File: config.mk
export PLATFORM = ihp-sg13g2
export DESIGN_NAME = aer_event_controller
export DESIGN_NICKNAME = d
export VERILOG_FILES = /design/src/rtl/aer_event_controller.sv
export SDC_FILE = /design/constraint.sdc
export NUM_CORES = 1
export LEC_CHECK = 0
export ABC_AREA = 1
export BUFFER_PORTS_ARGS = -buffer_cell sg13g2_buf_4
export CORE_MARGIN = 17
export CORE_UTILIZATION = 40
export CTS_CLUSTER_DIAMETER = 60
export DETAILED_ROUTE_END_ITERATION = 7
export GPL_TIMING_DRIVEN = 0
export PLACE_DENSITY_LB_ADDON = 0.12
export SKIP_CTS_REPAIR_TIMING = 1
export SLEW_MARGIN = 20
export SYNTH_ARGS = -nofsm -noshare
export SYNTH_HDL_FRONTEND = slang
export SYNTH_SLANG_ARGS = --single-unit
File: constraint.sdc
create_clock -name CLK -period 1.6 [get_ports CLK]
set_clock_uncertainty 0.15 [all_clocks]
set_input_delay 0.24 -clock CLK [delete_from_list [all_inputs] [get_ports CLK]]
set_output_delay 0.24 -clock CLK [all_outputs]
set_load 0.005 [all_outputs]
File: src/rtl/aer_event_controller.sv
// AER event controller: round-robin arbitration over NCH four-phase AER input
// links, single-cycle synaptic events, N-cycle time-reference and scheduler
// sweeps, virtual-event pushes with back-pressure, and illegal-event flagging.
module aer_event_controller #(
  parameter int unsigned N   = 256,
  parameter int unsigned M   = 8,
  parameter int unsigned SPW = 8,
  parameter int unsigned NCH = 2
) (
  input  logic                             CLK,
  input  logic                             RST,
  input  logic [NCH*(2*M+1)-1:0]           AERIN_ADDR,
  input  logic [NCH-1:0]                   AERIN_REQ,
  output logic [NCH-1:0]                   AERIN_ACK,
  input  logic                             SCHED_EMPTY,
  input  logic                             SCHED_FULL,
  input  logic [M+4:0]                     SCHED_DATA_OUT,
  input  logic                             AEROUT_CTRL_BUSY,
  output logic                             CTRL_SYN_CS,
  output logic [2*M-$clog2(SPW)-1:0]       CTRL_SYN_ADDR,
  output logic [SPW-1:0]                   CTRL_PRE_EN,
  output logic                             CTRL_NEUR_EVENT,
  output logic [M-1:0]                     CTRL_NEUR_ADDR,
  output logic                             CTRL_NEUR_TREF,
  output logic                             CTRL_NEUR_VIRT,
  output logic [4:0]                       CTRL_NEUR_PARAM,
  output logic                             CTRL_SCHED_PUSH,
  output logic                             CTRL_SCHED_POP,
  output logic [M-1:0]                     CTRL_SCHED_ADDR,
  output logic [4:0]                       CTRL_SCHED_PARAM,
  output logic                             CTRL_AEROUT_POP_NEUR,
  output logic                             CTRL_ILLEGAL,
  output logic                             CTRL_BUSY
);

  localparam int unsigned S        = $clog2(SPW);
  localparam int unsigned AW       = 2 * M + 1;
  localparam int unsigned WW       = M - S;
  localparam int unsigned CW       = (NCH > 1) ? $clog2(NCH) : 1;
  localparam logic [M-1:0] CNT_LAST = M'(N - 1);
  localparam logic [M-1:0] SUB_MASK = M'(SPW - 1);

  typedef enum logic [2:0] {
    ST_IDLE, ST_SYN, ST_TREF_SWEEP, ST_PUSH, ST_ILL, ST_ACK, ST_POP_NEUR, ST_POP_VIRT
  } state_t;

  state_t         state, state_nxt;
  logic [M-1:0]   cnt;
  logic [CW-1:0]  rr, ch_q, gnt_idx;
  logic           gnt_vld, do_grant;
  logic [AW-1:0]  addr_q, gnt_addr;

  logic [M-1:0]   pre, post, head;
  logic [4:0]     head_param, virt_param;
  state_t         pop_state;

  // Event decode of a latched AER address.
  function automatic state_t decode(input logic [AW-1:0] a);
    state_t d;
    if (a[2*M])                d = ST_SYN;
    else if (&a[M-1:0])        d = ST_TREF_SWEEP;
    else if (a[2:0] == 3'b001) d = ST_PUSH;
    else                       d = ST_ILL;
    return d;
  endfunction

  assign pre        = addr_q[2*M-1:M];
  assign post       = addr_q[M-1:0];
  assign virt_param = addr_q[M-1:M-5];
  assign head       = SCHED_DATA_OUT[M-1:0];
  assign head_param = SCHED_DATA_OUT[M+4:M];
  assign pop_state  = (head_param != 5'd0) ? ST_POP_VIRT : ST_POP_NEUR;
  assign gnt_addr   = AERIN_ADDR[gnt_idx*AW +: AW];

  // Round-robin pick: first requesting channel at or after the pointer.
  always_comb begin
    gnt_vld = 1'b0;
    gnt_idx = '0;
    for (int k = 0; k < int'(NCH); k++) begin
      if (!gnt_vld && AERIN_REQ[(int'(rr) + k) % int'(NCH)]) begin
        gnt_vld = 1'b1;
        gnt_idx = CW'((int'(rr) + k) % int'(NCH));
      end
    end
  end

  // State register.
  always_ff @(posedge CLK or posedge RST) begin
    if (RST) state <= ST_IDLE;
    else     state <= state_nxt;
  end

  // Sweep counter, grant latch and round-robin pointer.
  always_ff @(posedge CLK or posedge RST) begin
    if (RST) begin
      cnt    <= '0;
      rr     <= '0;
      ch_q   <= '0;
      addr_q <= '0;
    end else begin
      if (state == ST_TREF_SWEEP || state == ST_POP_NEUR) cnt <= cnt + M'(1);
      else if (state == ST_IDLE)                          cnt <= '0;
      if (do_grant) begin
        addr_q <= gnt_addr;
        ch_q   <= gnt_idx;
        rr     <= (gnt_idx == CW'(NCH - 1)) ? '0 : gnt_idx + CW'(1);
      end
    end
  end

  // Next-state and output decode.
  always_comb begin
    state_nxt            = state;
    do_grant             = 1'b0;
    AERIN_ACK            = '0;
    CTRL_SYN_CS          = 1'b0;
    CTRL_SYN_ADDR        = '0;
    CTRL_PRE_EN          = '0;
    CTRL_NEUR_EVENT      = 1'b0;
    CTRL_NEUR_ADDR       = '0;
    CTRL_NEUR_TREF       = 1'b0;
    CTRL_NEUR_VIRT       = 1'b0;
    CTRL_NEUR_PARAM      = '0;
    CTRL_SCHED_PUSH      = 1'b0;
    CTRL_SCHED_POP       = 1'b0;
    CTRL_SCHED_ADDR      = '0;
    CTRL_SCHED_PARAM     = '0;
    CTRL_AEROUT_POP_NEUR = 1'b0;
    CTRL_ILLEGAL         = 1'b0;
    CTRL_BUSY            = (state != ST_IDLE);
    case (state)
      ST_IDLE: begin
        if (SCHED_FULL && !SCHED_EMPTY) begin
          state_nxt = pop_state;
        end else if (gnt_vld && !AEROUT_CTRL_BUSY) begin
          do_grant  = 1'b1;
          state_nxt = decode(gnt_addr);
        end else if (!SCHED_EMPTY) begin
          state_nxt = pop_state;
        end
      end
      ST_SYN: begin
        CTRL_SYN_CS     = 1'b1;
        CTRL_SYN_ADDR   = {pre, WW'(post >> S)};
        CTRL_PRE_EN     = SPW'(1) << (post & SUB_MASK);
        CTRL_NEUR_EVENT = 1'b1;
        CTRL_NEUR_ADDR  = post;
        state_nxt       = ST_ACK;
      end
      ST_TREF_SWEEP: begin
        CTRL_NEUR_EVENT = 1'b1;
        CTRL_NEUR_TREF  = 1'b1;
        CTRL_NEUR_ADDR  = cnt;
        if (cnt == CNT_LAST) state_nxt = ST_ACK;
      end
      ST_PUSH: begin
        if (!SCHED_FULL) begin
          CTRL_SCHED_PUSH  = 1'b1;
          CTRL_SCHED_ADDR  = pre;
          CTRL_SCHED_PARAM = virt_param;
          state_nxt        = ST_ACK;
        end
      end
      ST_ILL: begin
        CTRL_ILLEGAL = 1'b1;
        state_nxt    = ST_ACK;
      end
      ST_ACK: begin
        if (AERIN_REQ[ch_q]) AERIN_ACK[ch_q] = 1'b1;
        else                 state_nxt       = ST_IDLE;
      end
      ST_POP_NEUR: begin
        CTRL_NEUR_EVENT      = 1'b1;
        CTRL_NEUR_ADDR       = cnt;
        CTRL_PRE_EN          = SPW'(1) << (cnt & SUB_MASK);
        CTRL_SYN_CS          = ((cnt & SUB_MASK) == '0);
        CTRL_SYN_ADDR        = {head, WW'(cnt >> S)};
        CTRL_AEROUT_POP_NEUR = (cnt == head);
        if (cnt == CNT_LAST) begin
          CTRL_SCHED_POP = 1'b1;
          state_nxt      = ST_IDLE;
        end
      end
      ST_POP_VIRT: begin
        CTRL_NEUR_EVENT = 1'b1;
        CTRL_NEUR_VIRT  = 1'b1;
        CTRL_NEUR_ADDR  = head;
        CTRL_NEUR_PARAM = head_param;
        CTRL_SCHED_POP  = 1'b1;
        state_nxt       = ST_IDLE;
      end
      default: state_nxt = ST_IDLE;
    endcase
  end

endmodule

# Word level (Yosys, flattened, before mapping)
# Cells that the tools add are included.
# op_classes
add_sub_neg	3
mul	1
n_lt_le_gt_ge	4
n_eq_ne	15
n_shift	3
mux	51
bitwise	1
reduce_logical	18
# ops
cell	count
34-bit by 7-bit variable part select with 17-bit output	1
8-bit 2-to-1 mux	4
3-bit 2-to-1 mux	10
13-bit case mux with 2 select lines	1
1-bit 2-to-1 mux	25
8-bit case mux with 3 select lines	1
3-bit case mux with 7 select lines	1
8-bit case mux with 2 select lines	1
1-bit by 3-bit left shift with 8-bit output, first input constant	2
5-bit 2-to-1 mux	3
3-bit == test, second input constant	4
8-bit by 1-bit adder with 8-bit output, second input constant	1
8-bit == test	1
8-bit == test, second input constant	1
8-bit zero test	1
8-bit AND reduction	1
3-bit by 1-bit == test with 1-bit output, second input constant	2
3-bit by 2-bit == test with 1-bit output, second input constant	2
1-bit by 5-bit multiplier with 6-bit output, second input constant	1
5-bit AND reduction	1
5-bit nonzero test	1
1-bit logical AND	4
1-bit by 2-bit < comparator with 1-bit output, second input constant	2
2-bit 2-to-1 mux	2
16 further kinds	23
# word_totals
reg_bits	29
inputBits	54
output_inout_bits	58
wordCells	101

# Logic depth before layout (Yosys ltp)
# Gate-level depths: netlist of run 1.
# logic_depth
ltp_word	16
ltp_mapped	13
mapped_depth_nobuf	12

# Worst setup path after synthesis of run 1
# Ideal clock, no wire load.
# synth_path
kind	register to output
from	register state[1]
to	output port CTRL_PRE_EN[0]
arrival_time_ns	0.945
t_required_ns	1.210
path_slack_ns	0.265
path_stages_with_launch	10
n_path_buf	1
path_cell_list	dfrbpq_1 inv_1 nor2_2 inv_2 nor2_2 inv_1 buf_2 a21oi_1 nand2_1 nor2_1
# synth_between
elab_chain_len	2
elab_cells_between_ends	3
classes_between	2 x eq/ne; 1 x mux
# synth_lines
element	line_no	rtl
from (decl)	47	state_t state, state_nxt;
from (signal assigned)	90	else state <= state_nxt;
3-bit == test or 3-bit by 1-bit == test with 1-bit output (tied branches)	131	case (state)
8-bit case mux with 2 select lines *	131	
to (decl)	21	output logic [SPW-1:0] CTRL_PRE_EN,
# Every way passes the cells marked *; elsewhere a longest branch is shown, timed or not.

# Final worst setup path of run 1
# layout_path
from	register state[1]
to	output port CTRL_PRE_EN[6]
# Same word-level chain as after synthesis.

==> results.yml, run 1 <==
status:
  outcome: "finished, violations left"
  violations: "negative setup slack"
power:
  intPower_w: 0.002205
  netSwitchingFraction_pct: 31.38
  p_sw_w: 0.001009
  p_per_area_nw_per_um2: 510.1
  comb_power_share_pct: 42.8
  power_frac_seq_pct: 45.2
  p_clk_share_pct: 12.1
  peakVddDrop_uv: 8511
  p_leak_nw: 238.3
finish:
  fillers: 526
  area_growth_pct: 57.58
  nets: 579
  diodes: 0
  layout_common_cells: "buf_4 (122), nand2_1 (104), inv_1 (48)"
  postLayoutCoreUtil_pct: 67.11
  layout_commonest_cell: "buf_4"
  drive_gt1_share_pct: 33.46
route:
  avgRoutedWirePerCell_um: 23.45
  drtAntennaViolNets: 0
  drt_iter0_markers: 191
  wl_metal2_um: 6906
  dr_total_vias: 2820
  first_pass_iters: 5
  wl_metal4_um: 601
  drc: 0
  wirelength_um: 12330
  viasPerCell: 5.361
  wl_metal3_um: 4827
sta:
  rsz0062_at_grt: "yes"
  relSlewSlack_pct: 90.01
  drv_fanout: 0
  final_hold_viol_count: 0
  worstMarginPinSlew_ps: 250.4
  clock.fmax_mhz: 596.7
  layout_setup_ws_ps: -76.02
  maxSlewViolCount: 0
  fin_crit_sh_pct: 104.8
  setup_viol: 16
  fin_crit_ps: 1676
die:
  fp.dieH_um: 134.0
  initial_core_util_pct: 42.59
  fp.dieW_um: 134.0
  io_pins: 112
  coreArea_sq_um: 9390
  rows: 25
  num_tap_cells: 0
  dieArea_sq_um: 17950
clocking:
  clk_pin_slew_ps: 40
  clockBufferDepth: 2
  clkLatencyLatePin_ps: 230
  cts_sinks: 29
  tritoncts: "built"
  cts_buffers: 9
  root_buffer: "buf_4"
  htree_levels: 3
worst_setup_path:
  critPathMaxStageDelay_ps: 210
  required_ps: 1210
  rr_startpoint: "state[1]$_DFFE_PP0P_"
  cp-end-kind: "primary output"
  worstPathMaxFanout: 6
  critPathSlowestCell: "dfrbpq_2"
  critPathKind: "reg2out"
  arrival_ps: 1290
  r2r-end: "addr_q[10]$_DFFE_PP0P_"
  crit_chain: "inv_2 > nor2_2 > inv_4 > nor2_2 > inv_2 > buf_8 > buf_16 > a21oi_2 > o21ai_1 > nor2_1 > buf_4"
  crit_buf_inv: 6
  reg2reg_slack_ps: 40
  start_kind: "flop"
  crit_family: "buffers and inverters"
  r2r_cells: 9
synth:
  ys_warn_count: 1
  synth.distinct_cells: 20
  synth.net_count: 411
  ys_seq_area_share_pct: 35.53
  synthCells: 357
  synth_area_sq_um: 3999
  ys_ff_latch: 29
  avgSynthCellArea_sq_um: 11.20
hold_path:
  worstHoldPathCells: 3
  worstHoldEndpoint: "addr_q[13]$_DFFE_PP0P_"
  min_from: "AERIN_ADDR[30]"
  hp-class: "in2reg"
place:
  dp_hpwl_um: 10020
  gp_congestion: 0.5277
  place.port_buffers: 111
  place_ws_ps: -204.4
grt:
  overflow: 0
  grt_usage_pct: 9.144
  grt_max_degree: 9
  first_global_vias: 2756
  antenna_found_initial: 0
  grt_pass1_wl_um: 18010
flow_run:
  maxCapViolCount: 0
==> power groups by stage <==
stage | registers [W] | logic, W | clock network (W)
CTS | 0.00145 | 0.00123 | 0.000394
global placement | 0.00145 | 0.00117 | 0
detailed placement | 0.00146 | 0.00122 | 0
floorplan | 0.00142 | 0.000638 | 0
global route | 0.00148 | 0.00153 | 0.000432
finish | 0.00145 | 0.00137 | 0.000389
==> how the worst max path moves through the flow <==
stage                                    start             end  slack [ps]  cells after the start
after floorplan           state[1]$_DFFE_PP0P_  CTRL_PRE_EN[0]         270                      9
after CTS                 state[1]$_DFFE_PP0P_  CTRL_PRE_EN[6]        -460                     11
final                     state[1]$_DFFE_PP0P_  CTRL_PRE_EN[6]         -80                     11
after detailed placement  state[1]$_DFFE_PP0P_  CTRL_PRE_EN[6]        -200                     11
after global placement    state[1]$_DFFE_PP0P_  CTRL_PRE_EN[6]         -60                     10
after global routing      state[1]$_DFFE_PP0P_  CTRL_PRE_EN[4]        -210                     11
==> stage by stage <==
stage	total power [W]	instances	setup TNS [ps]	hold slack, ps	area [sq um]
2_1_floorplan	0.002062	357	0	131.4	3999
5_1_grt	0.003436	526	-4248	24.00	6301
4_1_cts	0.003067	496	-8956	39.17	5873
3_3_place_gp	0.002625	468	-349.2	148.2	5610
6_report	0.003214	526	-549.1	47.66	6301
3_5_place_dp	0.002677	484	-1450	156.1	5726
==> flip-flops by register name (all words and copies together) (netlist names) <==
name / count
addr_q: 16
cnt: 8
rr: 1
ch_q: 1
state: 3
==> Yosys cell counts <==
| library cell | number | area share, % |
|---|---|---|
| buf_1 | 5 | 0.91 |
| nand2_1 | 107 | 19 |
| mux2_1 | 1 | 0.45 |
| a21oi_1 | 14 | 3.2 |
| nand4_1 | 1 | 0.27 |
| nor2b_1 | 3 | 0.68 |
| dfrbpq_1 | 29 | 36 |
| inv_2 | 5 | 0.91 |
| nand2b_1 | 2 | 0.45 |
| a22oi_1 | 8 | 2.2 |
| nand3_1 | 30 | 6.8 |
| buf_2 | 3 | 0.68 |
| nand2_2 | 5 | 1.4 |
| xnor2_1 | 4 | 1.5 |
| nor3_1 | 5 | 1.1 |
| inv_1 | 51 | 6.9 |
| nor2_1 | 40 | 7.3 |
| a21o_1 | 1 | 0.32 |
| nor2_2 | 7 | 1.9 |
| o21ai_1 | 36 | 8.2 |
==> worst min-delay path: stages <==
cell,delay [ps]
buf_4,60
nand2_1,30
nand3_1,50
==> cells by family after synthesis <==
kind of cell	synth area share [%]
and+or+nand+nor	39.30
buffers and inverters	9.438
AOI/OAI and AO/OA	13.83
DFF	35.53
xor gates and xnor gates	1.452
muxes	0.4538
==> final cells by class <==
| type | instances | area (sq um) | share of cell area [%] |
|---|---|---|---|
| clock buffers | 9 | 130.6 | 2.073 |
| multi-input cells | 264 | 2259 | 35.85 |
| flip-flops and latches | 29 | 1432 | 22.72 |
| repair buffers | 158 | 2059 | 32.68 |
| clock inverters | 3 | 16.33 | 0.2591 |
| inverters | 56 | 332.0 | 5.269 |
| plain buffers | 7 | 72.58 | 1.152 |
==> metal layers <==
layer   vias up  GRT usage [%]  part of all wire, %
Metal2     1222          24.17                   56
Metal4        0         0.2095                  4.9
Metal5        -              0                    0
Metal1     1494              -                    -
Metal3      104          13.49                   39
Power figures use the tool's default switching activity.
==> inputs of run 2 (changes only) <==
--- a/config.mk
+++ b/config.mk
@@ -13,6 +13,7 @@
 export DETAILED_ROUTE_END_ITERATION = 7
 export GPL_TIMING_DRIVEN = 0
 export PLACE_DENSITY_LB_ADDON = 0.12
+export REMOVE_ABC_BUFFERS = 1
 export SKIP_CTS_REPAIR_TIMING = 1
 export SLEW_MARGIN = 20
 export SYNTH_ARGS = -nofsm -noshare
==> run 2 against run 1 <==
Critical endpoint is now CTRL_PRE_EN[1]. Critical path type unchanged. The run still ends with negative setup slack unresolved. Power up 0.69%. Sequential share of layout area down 0.24 points. Clock power up 2%.
==> results.yml, run 2 (synthesis results as in run 1) <==
hold_path:
  min_from: "AERIN_ADDR[25]"
  hp-class: "in2reg"
  worstHoldEndpoint: "addr_q[8]$_DFFE_PP0P_"
  worstHoldPathCells: 3
grt:
  grt_pass1_wl_um: 17900
  grt_max_degree: 9
  overflow: 0
  first_global_vias: 2728
  antenna_found_initial: 0
  grt_usage_pct: 9.041
sta:
  fin_crit_sh_pct: 116.3
  clock.fmax_mhz: 537.2
  rsz0062_at_grt: "yes"
  layout_setup_ws_ps: -261.4
  setup_viol: 15
  worstMarginPinSlew_ps: 268.2
  fin_crit_ps: 1861
  final_hold_viol_count: 0
  maxSlewViolCount: 0
  drv_fanout: 0
  relSlewSlack_pct: 89.31
route:
  wl_metal4_um: 622
  dr_total_vias: 2854
  wl_metal3_um: 5215
  wirelength_um: 12560
  wl_metal2_um: 6702
  drc: 0
  first_pass_iters: 4
  drt_iter0_markers: 215
  viasPerCell: 5.395
  drtAntennaViolNets: 0
  avgRoutedWirePerCell_um: 23.74
clocking:
  tritoncts: "built"
  clockBufferDepth: 2
  htree_levels: 3
  cts_sinks: 29
  root_buffer: "buf_4"
  cts_buffers: 9
  clk_pin_slew_ps: 40
  clkLatencyLatePin_ps: 220
finish:
  largest_reg_flops: 16
  layout_commonest_cell: "buf_4"
  diodes: 0
  layout_common_cells: "buf_4 (122), nand2_1 (99), inv_1 (46)"
  area_growth_pct: 59.03
  nets: 582
  drive_gt1_share_pct: 35.35
  regMostFlops: "addr_q"
  reg.largest.list: "addr_q (16), cnt (8), state (3)"
  fin_cells: 529
  fillers: 516
status:
  outcome: "finished, violations left"
  violations: "negative setup slack"
worst_setup_path:
  required_ps: 1210
  r2r-end: "addr_q[11]$_DFFE_PP0P_"
  critPathMaxStageDelay_ps: 220
  reg2reg_slack_ps: 90
  critPathSlowestCell: "dfrbpq_2"
  crit_buf_inv: 5
  crit_family: "simple AND/OR/NAND/NOR gates"
  path_common_cell: "nor2_2"
  cp-end-kind: "primary output"
  r2r_cells: 11
  arrival_ps: 1470
  critPathKind: "reg2out"
  crit_chain: "nor2_2 > inv_4 > nor2_2 > buf_8 > inv_8 > buf_16 > nor2_2 > a21oi_2 > a21o_2 > nor2_2 > buf_4"
  start_kind: "flop"
  rr_startpoint: "state[1]$_DFFE_PP0P_"
  worstPathMaxFanout: 8
flow_run:
  maxCapViolCount: 0
die:
  rows: 25
  io_pins: 112
  coreArea_sq_um: 9390
  initial_core_util_pct: 42.59
  dieArea_sq_um: 17950
  fp.dieW_um: 134.0
  num_tap_cells: 0
  fp.dieH_um: 134.0
place:
  gp_congestion: 0.5331
  dp_hpwl_um: 10030
  place.port_buffers: 111
  dp.cells: 482
power:
  p_per_area_nw_per_um2: 508.9
  power_w: 0.003236
  p_leak_nw: 233.9
  peakVddDrop_uv: 6513
run 2: cell types whose count changed in the layout (fill, tap and decap cells not counted), moves of 2 or more:
| cell | before | now |
|---|---|---|
| nand2_1 | 104 | 99 |
| nand2_2 | 8 | 13 |
| nor2_1 | 34 | 31 |
| nor2_2 | 13 | 16 |
| buf_1 | 41 | 43 |
| buf_2 | 6 | 8 |
| inv_1 | 48 | 46 |
run 2: cell type report:
type / count / area, sq um / area share (%)
Timing Repair Buffer: 168 / 2141 / 33.67
Clock buffer: 9 / 130.6 / 2.054
Clock inverter: 3 / 16.33 / 0.2568
Inverter: 56 / 350.2 / 5.506
Multi-Input combinational cell: 264 / 2292 / 36.03
Sequential cell: 29 / 1430 / 22.48
run 2: stage by stage:
stage,cell area [sq um],setup TNS (ps),setup slack (ps),hold WS (ps),utilization (%)
after CTS,5853,-15790,-922.4,43.64,62.34
after detailed placement,5706,-9693,-654.5,149.8,60.77
after global placement,5547,-9966,-605.3,143.8,59.07
after global routing,6359,-4017,-357.4,37.15,67.73
after floorplan,3935,-189.9,-42.94,131.4,-
final,6359,-2289,-261.4,52.60,67.73
run 2: how the worst max path moves through the flow:
| stage | cells past startpoint | start | slack [ps] | endpoint |
|---|---|---|---|---|
| CTS | 14 | state[1]$_DFFE_PP0P_ | -920 | CTRL_PRE_EN[2] |
| floorplan | 9 | state[1]$_DFFE_PP0P_ | -40 | CTRL_PRE_EN[0] |
| detailed placement | 14 | state[1]$_DFFE_PP0P_ | -650 | CTRL_PRE_EN[2] |
| global route | 11 | state[0]$_DFFE_PP0P_ | -360 | CTRL_PRE_EN[3] |
| finish | 11 | state[0]$_DFFE_PP0P_ | -260 | CTRL_PRE_EN[1] |
| global placement | 10 | state[1]$_DFFE_PP0P_ | -610 | CTRL_PRE_EN[0] |
run 2: routing by layer:
metal / up-vias / share of wire (%) / track usage [%]
Metal3: 95 / 42 / 14.51
Metal1: 1497 / - / -
Metal5: - / 0.16 / 0
Metal2: 1260 / 53 / 22.58
Metal4: 2 / 5.0 / 0
run 2: report_power, final:
part	internal, W	total [W]	switching [W]
combinational	0.000656	0.00139	0.000737
clock	0.000211	0.000395	0.000184
sequential	0.00134	0.00145	0.000105
run 2: worst reg2reg max path, stage by stage, from the launching register on:
cell	delay [ps]
dfrbpq_2	190
buf_2	100
nor2_1	120
nand2_2	110
nor2_2	100
buf_4	140
inv_2	50
buf_2	130
nor2_2	100
buf_8	110
nand2_1	50
nand3_1	40
==> inputs of run 3 (changes only) <==
--- a/config.mk
+++ b/config.mk
@@ -12,7 +12,7 @@
 export CTS_CLUSTER_DIAMETER = 60
 export DETAILED_ROUTE_END_ITERATION = 7
 export GPL_TIMING_DRIVEN = 0
-export PLACE_DENSITY_LB_ADDON = 0.12
+export PLACE_DENSITY = 0.68
 export REMOVE_ABC_BUFFERS = 1
 export SKIP_CTS_REPAIR_TIMING = 1
 export SLEW_MARGIN = 20
==> run 3 against run 2 <==
The run still ends with negative setup slack unresolved. Clock-buffer cell count unchanged. Routed wire length up 1.9%. Clock power rose by 2%. Highest routed layer is now Metal4.
==> results.yml, run 3 (synthesis results as in run 1) <==
sta:
  drv_fanout: 0
  maxSlewViolCount: 0
  setup_viol: 31
  layout_setup_ws_ps: -238.0
  clock.fmax_mhz: 544.1
  holdWs_ps: 50.72
  fin_crit_ps: 1838
  rsz0062_at_grt: "yes"
  relSlewSlack_pct: 89.63
  fin_crit_sh_pct: 114.9
  final_hold_viol_count: 0
  worstMarginPinSlew_ps: 260.0
route:
  drtAntennaViolNets: 0
  wirelength_um: 12800
  wl_metal3_um: 5517
  viasPerCell: 5.505
  drc: 0
  avgRoutedWirePerCell_um: 24.20
  dr_total_vias: 2912
  drt_iter0_markers: 151
  wl_metal2_um: 6566
  first_pass_iters: 4
  wl_metal4_um: 717
finish:
  multi_input_area_sq_um: 2295
  nets: 582
  reg.largest.list: "addr_q (16), cnt (8), state (3)"
  postLayoutCoreUtil_pct: 68.17
  diodes: 0
  drive_gt1_share_pct: 35.16
  largest_reg_flops: 16
  layout_common_cells: "buf_4 (124), nand2_1 (100), inv_1 (48)"
  layout_commonest_cell: "buf_4"
  fillers: 509
  area.sequential_sq_um: 1428
  area_growth_pct: 60.07
  regMostFlops: "addr_q"
die:
  initial_core_util_pct: 42.59
  fp.dieH_um: 134.0
  fp.dieW_um: 134.0
  rows: 25
  dieArea_sq_um: 17950
  num_tap_cells: 0
  coreArea_sq_um: 9390
  io_pins: 112
worst_setup_path:
  cp-end-kind: "primary output"
  arrival_ps: 1450
  critPathKind: "reg2out"
  required_ps: 1210
  start_kind: "flop"
  worstPathMaxFanout: 6
grt:
  grt_usage_pct: 9.195
  first_global_vias: 2745
  antenna_found_initial: 0
  grt_use_metal3_pct: 14.89
  grtUsagemetal4_pct: 0.1310
  busiest_layer: "Metal2"
  grt_use_metal2_pct: 22.66
  overflow: 0
  grt_max_degree: 9
  grt_pass1_wl_um: 18150
place:
  gp_congestion: 0.5358
  dp_hpwl_um: 10210
  place_ws_ps: -469.3
  place.port_buffers: 111
clocking:
  clkLatencyLatePin_ps: 220
  clk_pin_slew_ps: 40
  tritoncts: "built"
  cts_buffers: 9
  clockBufferDepth: 2
  cts_sinks: 29
  root_buffer: "buf_4"
  htree_levels: 3
power:
  comb_power_share_pct: 43.5
  p_per_area_nw_per_um2: 516.7
  netSwitchingFraction_pct: 32.36
  intPower_w: 0.002237
  p_clk_share_pct: 12.1
  p_sw_w: 0.001070
  p_leak_nw: 236.2
  peakVddDrop_uv: 8664
  power_frac_seq_pct: 44.4
status:
  violations: "negative setup slack"
  outcome: "finished, violations left"
flow_run:
  maxCapViolCount: 0
hold_path:
  hp-class: "in2reg"
run 3: changes by cell type in the layout (fill, tap and decap cells not counted), moves of 2 or more:
| cell | previous run | this run |
|---|---|---|
| buf_8 | 3 | 7 |
| buf_2 | 8 | 5 |
| buf_1 | 43 | 41 |
| buf_4 | 122 | 124 |
| inv_1 | 46 | 48 |
| inv_2 | 9 | 7 |
run 3: worst paths after layout:
kind                                               end            startpoint  slack (ps)  cells after the start
worst max-delay path                    CTRL_PRE_EN[6]  state[1]$_DFFE_PP0P_        -240                     14
worst min-delay path             addr_q[9]$_DFFE_PP0P_        AERIN_ADDR[26]          50                      3
worst max register to register  addr_q[14]$_DFFE_PP0P_  state[1]$_DFFE_PP0P_         -40                     12
worst min register to register          rr$_DFFE_PP0P_        rr$_DFFE_PP0P_         170                      2
max in group asynchronous       addr_q[13]$_DFFE_PP0P_                   RST         380                      5
min in group asynchronous        addr_q[9]$_DFFE_PP0P_                   RST         330                      3
run 3: critical path: stages, from the launching register on:
cell	delay, ps
dfrbpq_2	220
inv_2	40
nor2_2	90
buf_8	100
inv_8	30
nor2_2	90
buf_8	110
inv_8	20
buf_8	70
nor2_2	70
a21oi_2	40
o21ai_1	80
buf_4	150
nor2_2	40
buf_4	70
run 3: area by class of cell:
| cell class | instances | share of cell area (%) |
|---|---|---|
| clock inverters | 3 | 0.2551 |
| repair buffers | 168 | 34.01 |
| clock buffers | 9 | 2.041 |
| inverters | 56 | 5.527 |
| multi-input cells | 264 | 35.86 |
| flip-flops and latches | 29 | 22.31 |
run 3: power by group through the flow:
stage	combinational, W	sequential (W)	clock (W)
finish	0.00144	0.00147	0.000401
global route	0.00157	0.00149	0.000442
CTS	0.00122	0.00145	0.000408
detailed placement	0.00122	0.00146	0
global placement	0.00117	0.00147	0
floorplan	0.000625	0.00142	0
run 3: per-stage QoR:
step	total power, W	area (sq um)	TNS [ps]	std cells
after floorplan	0.002049	3935	-189.9	349
after global placement	0.002632	5547	-9180	460
after detailed placement	0.002681	5706	-9052	482
after CTS	0.003085	5853	-15260	494
after global routing	0.003502	6401	-7620	529
final	0.003308	6401	-3156	529
run 3: metal layers:
metal	vias to the layer above	share of wire, %
Metal1	1492	-
Metal2	1315	51
Metal3	105	43
Metal4	0	5.6
Metal5	-	0
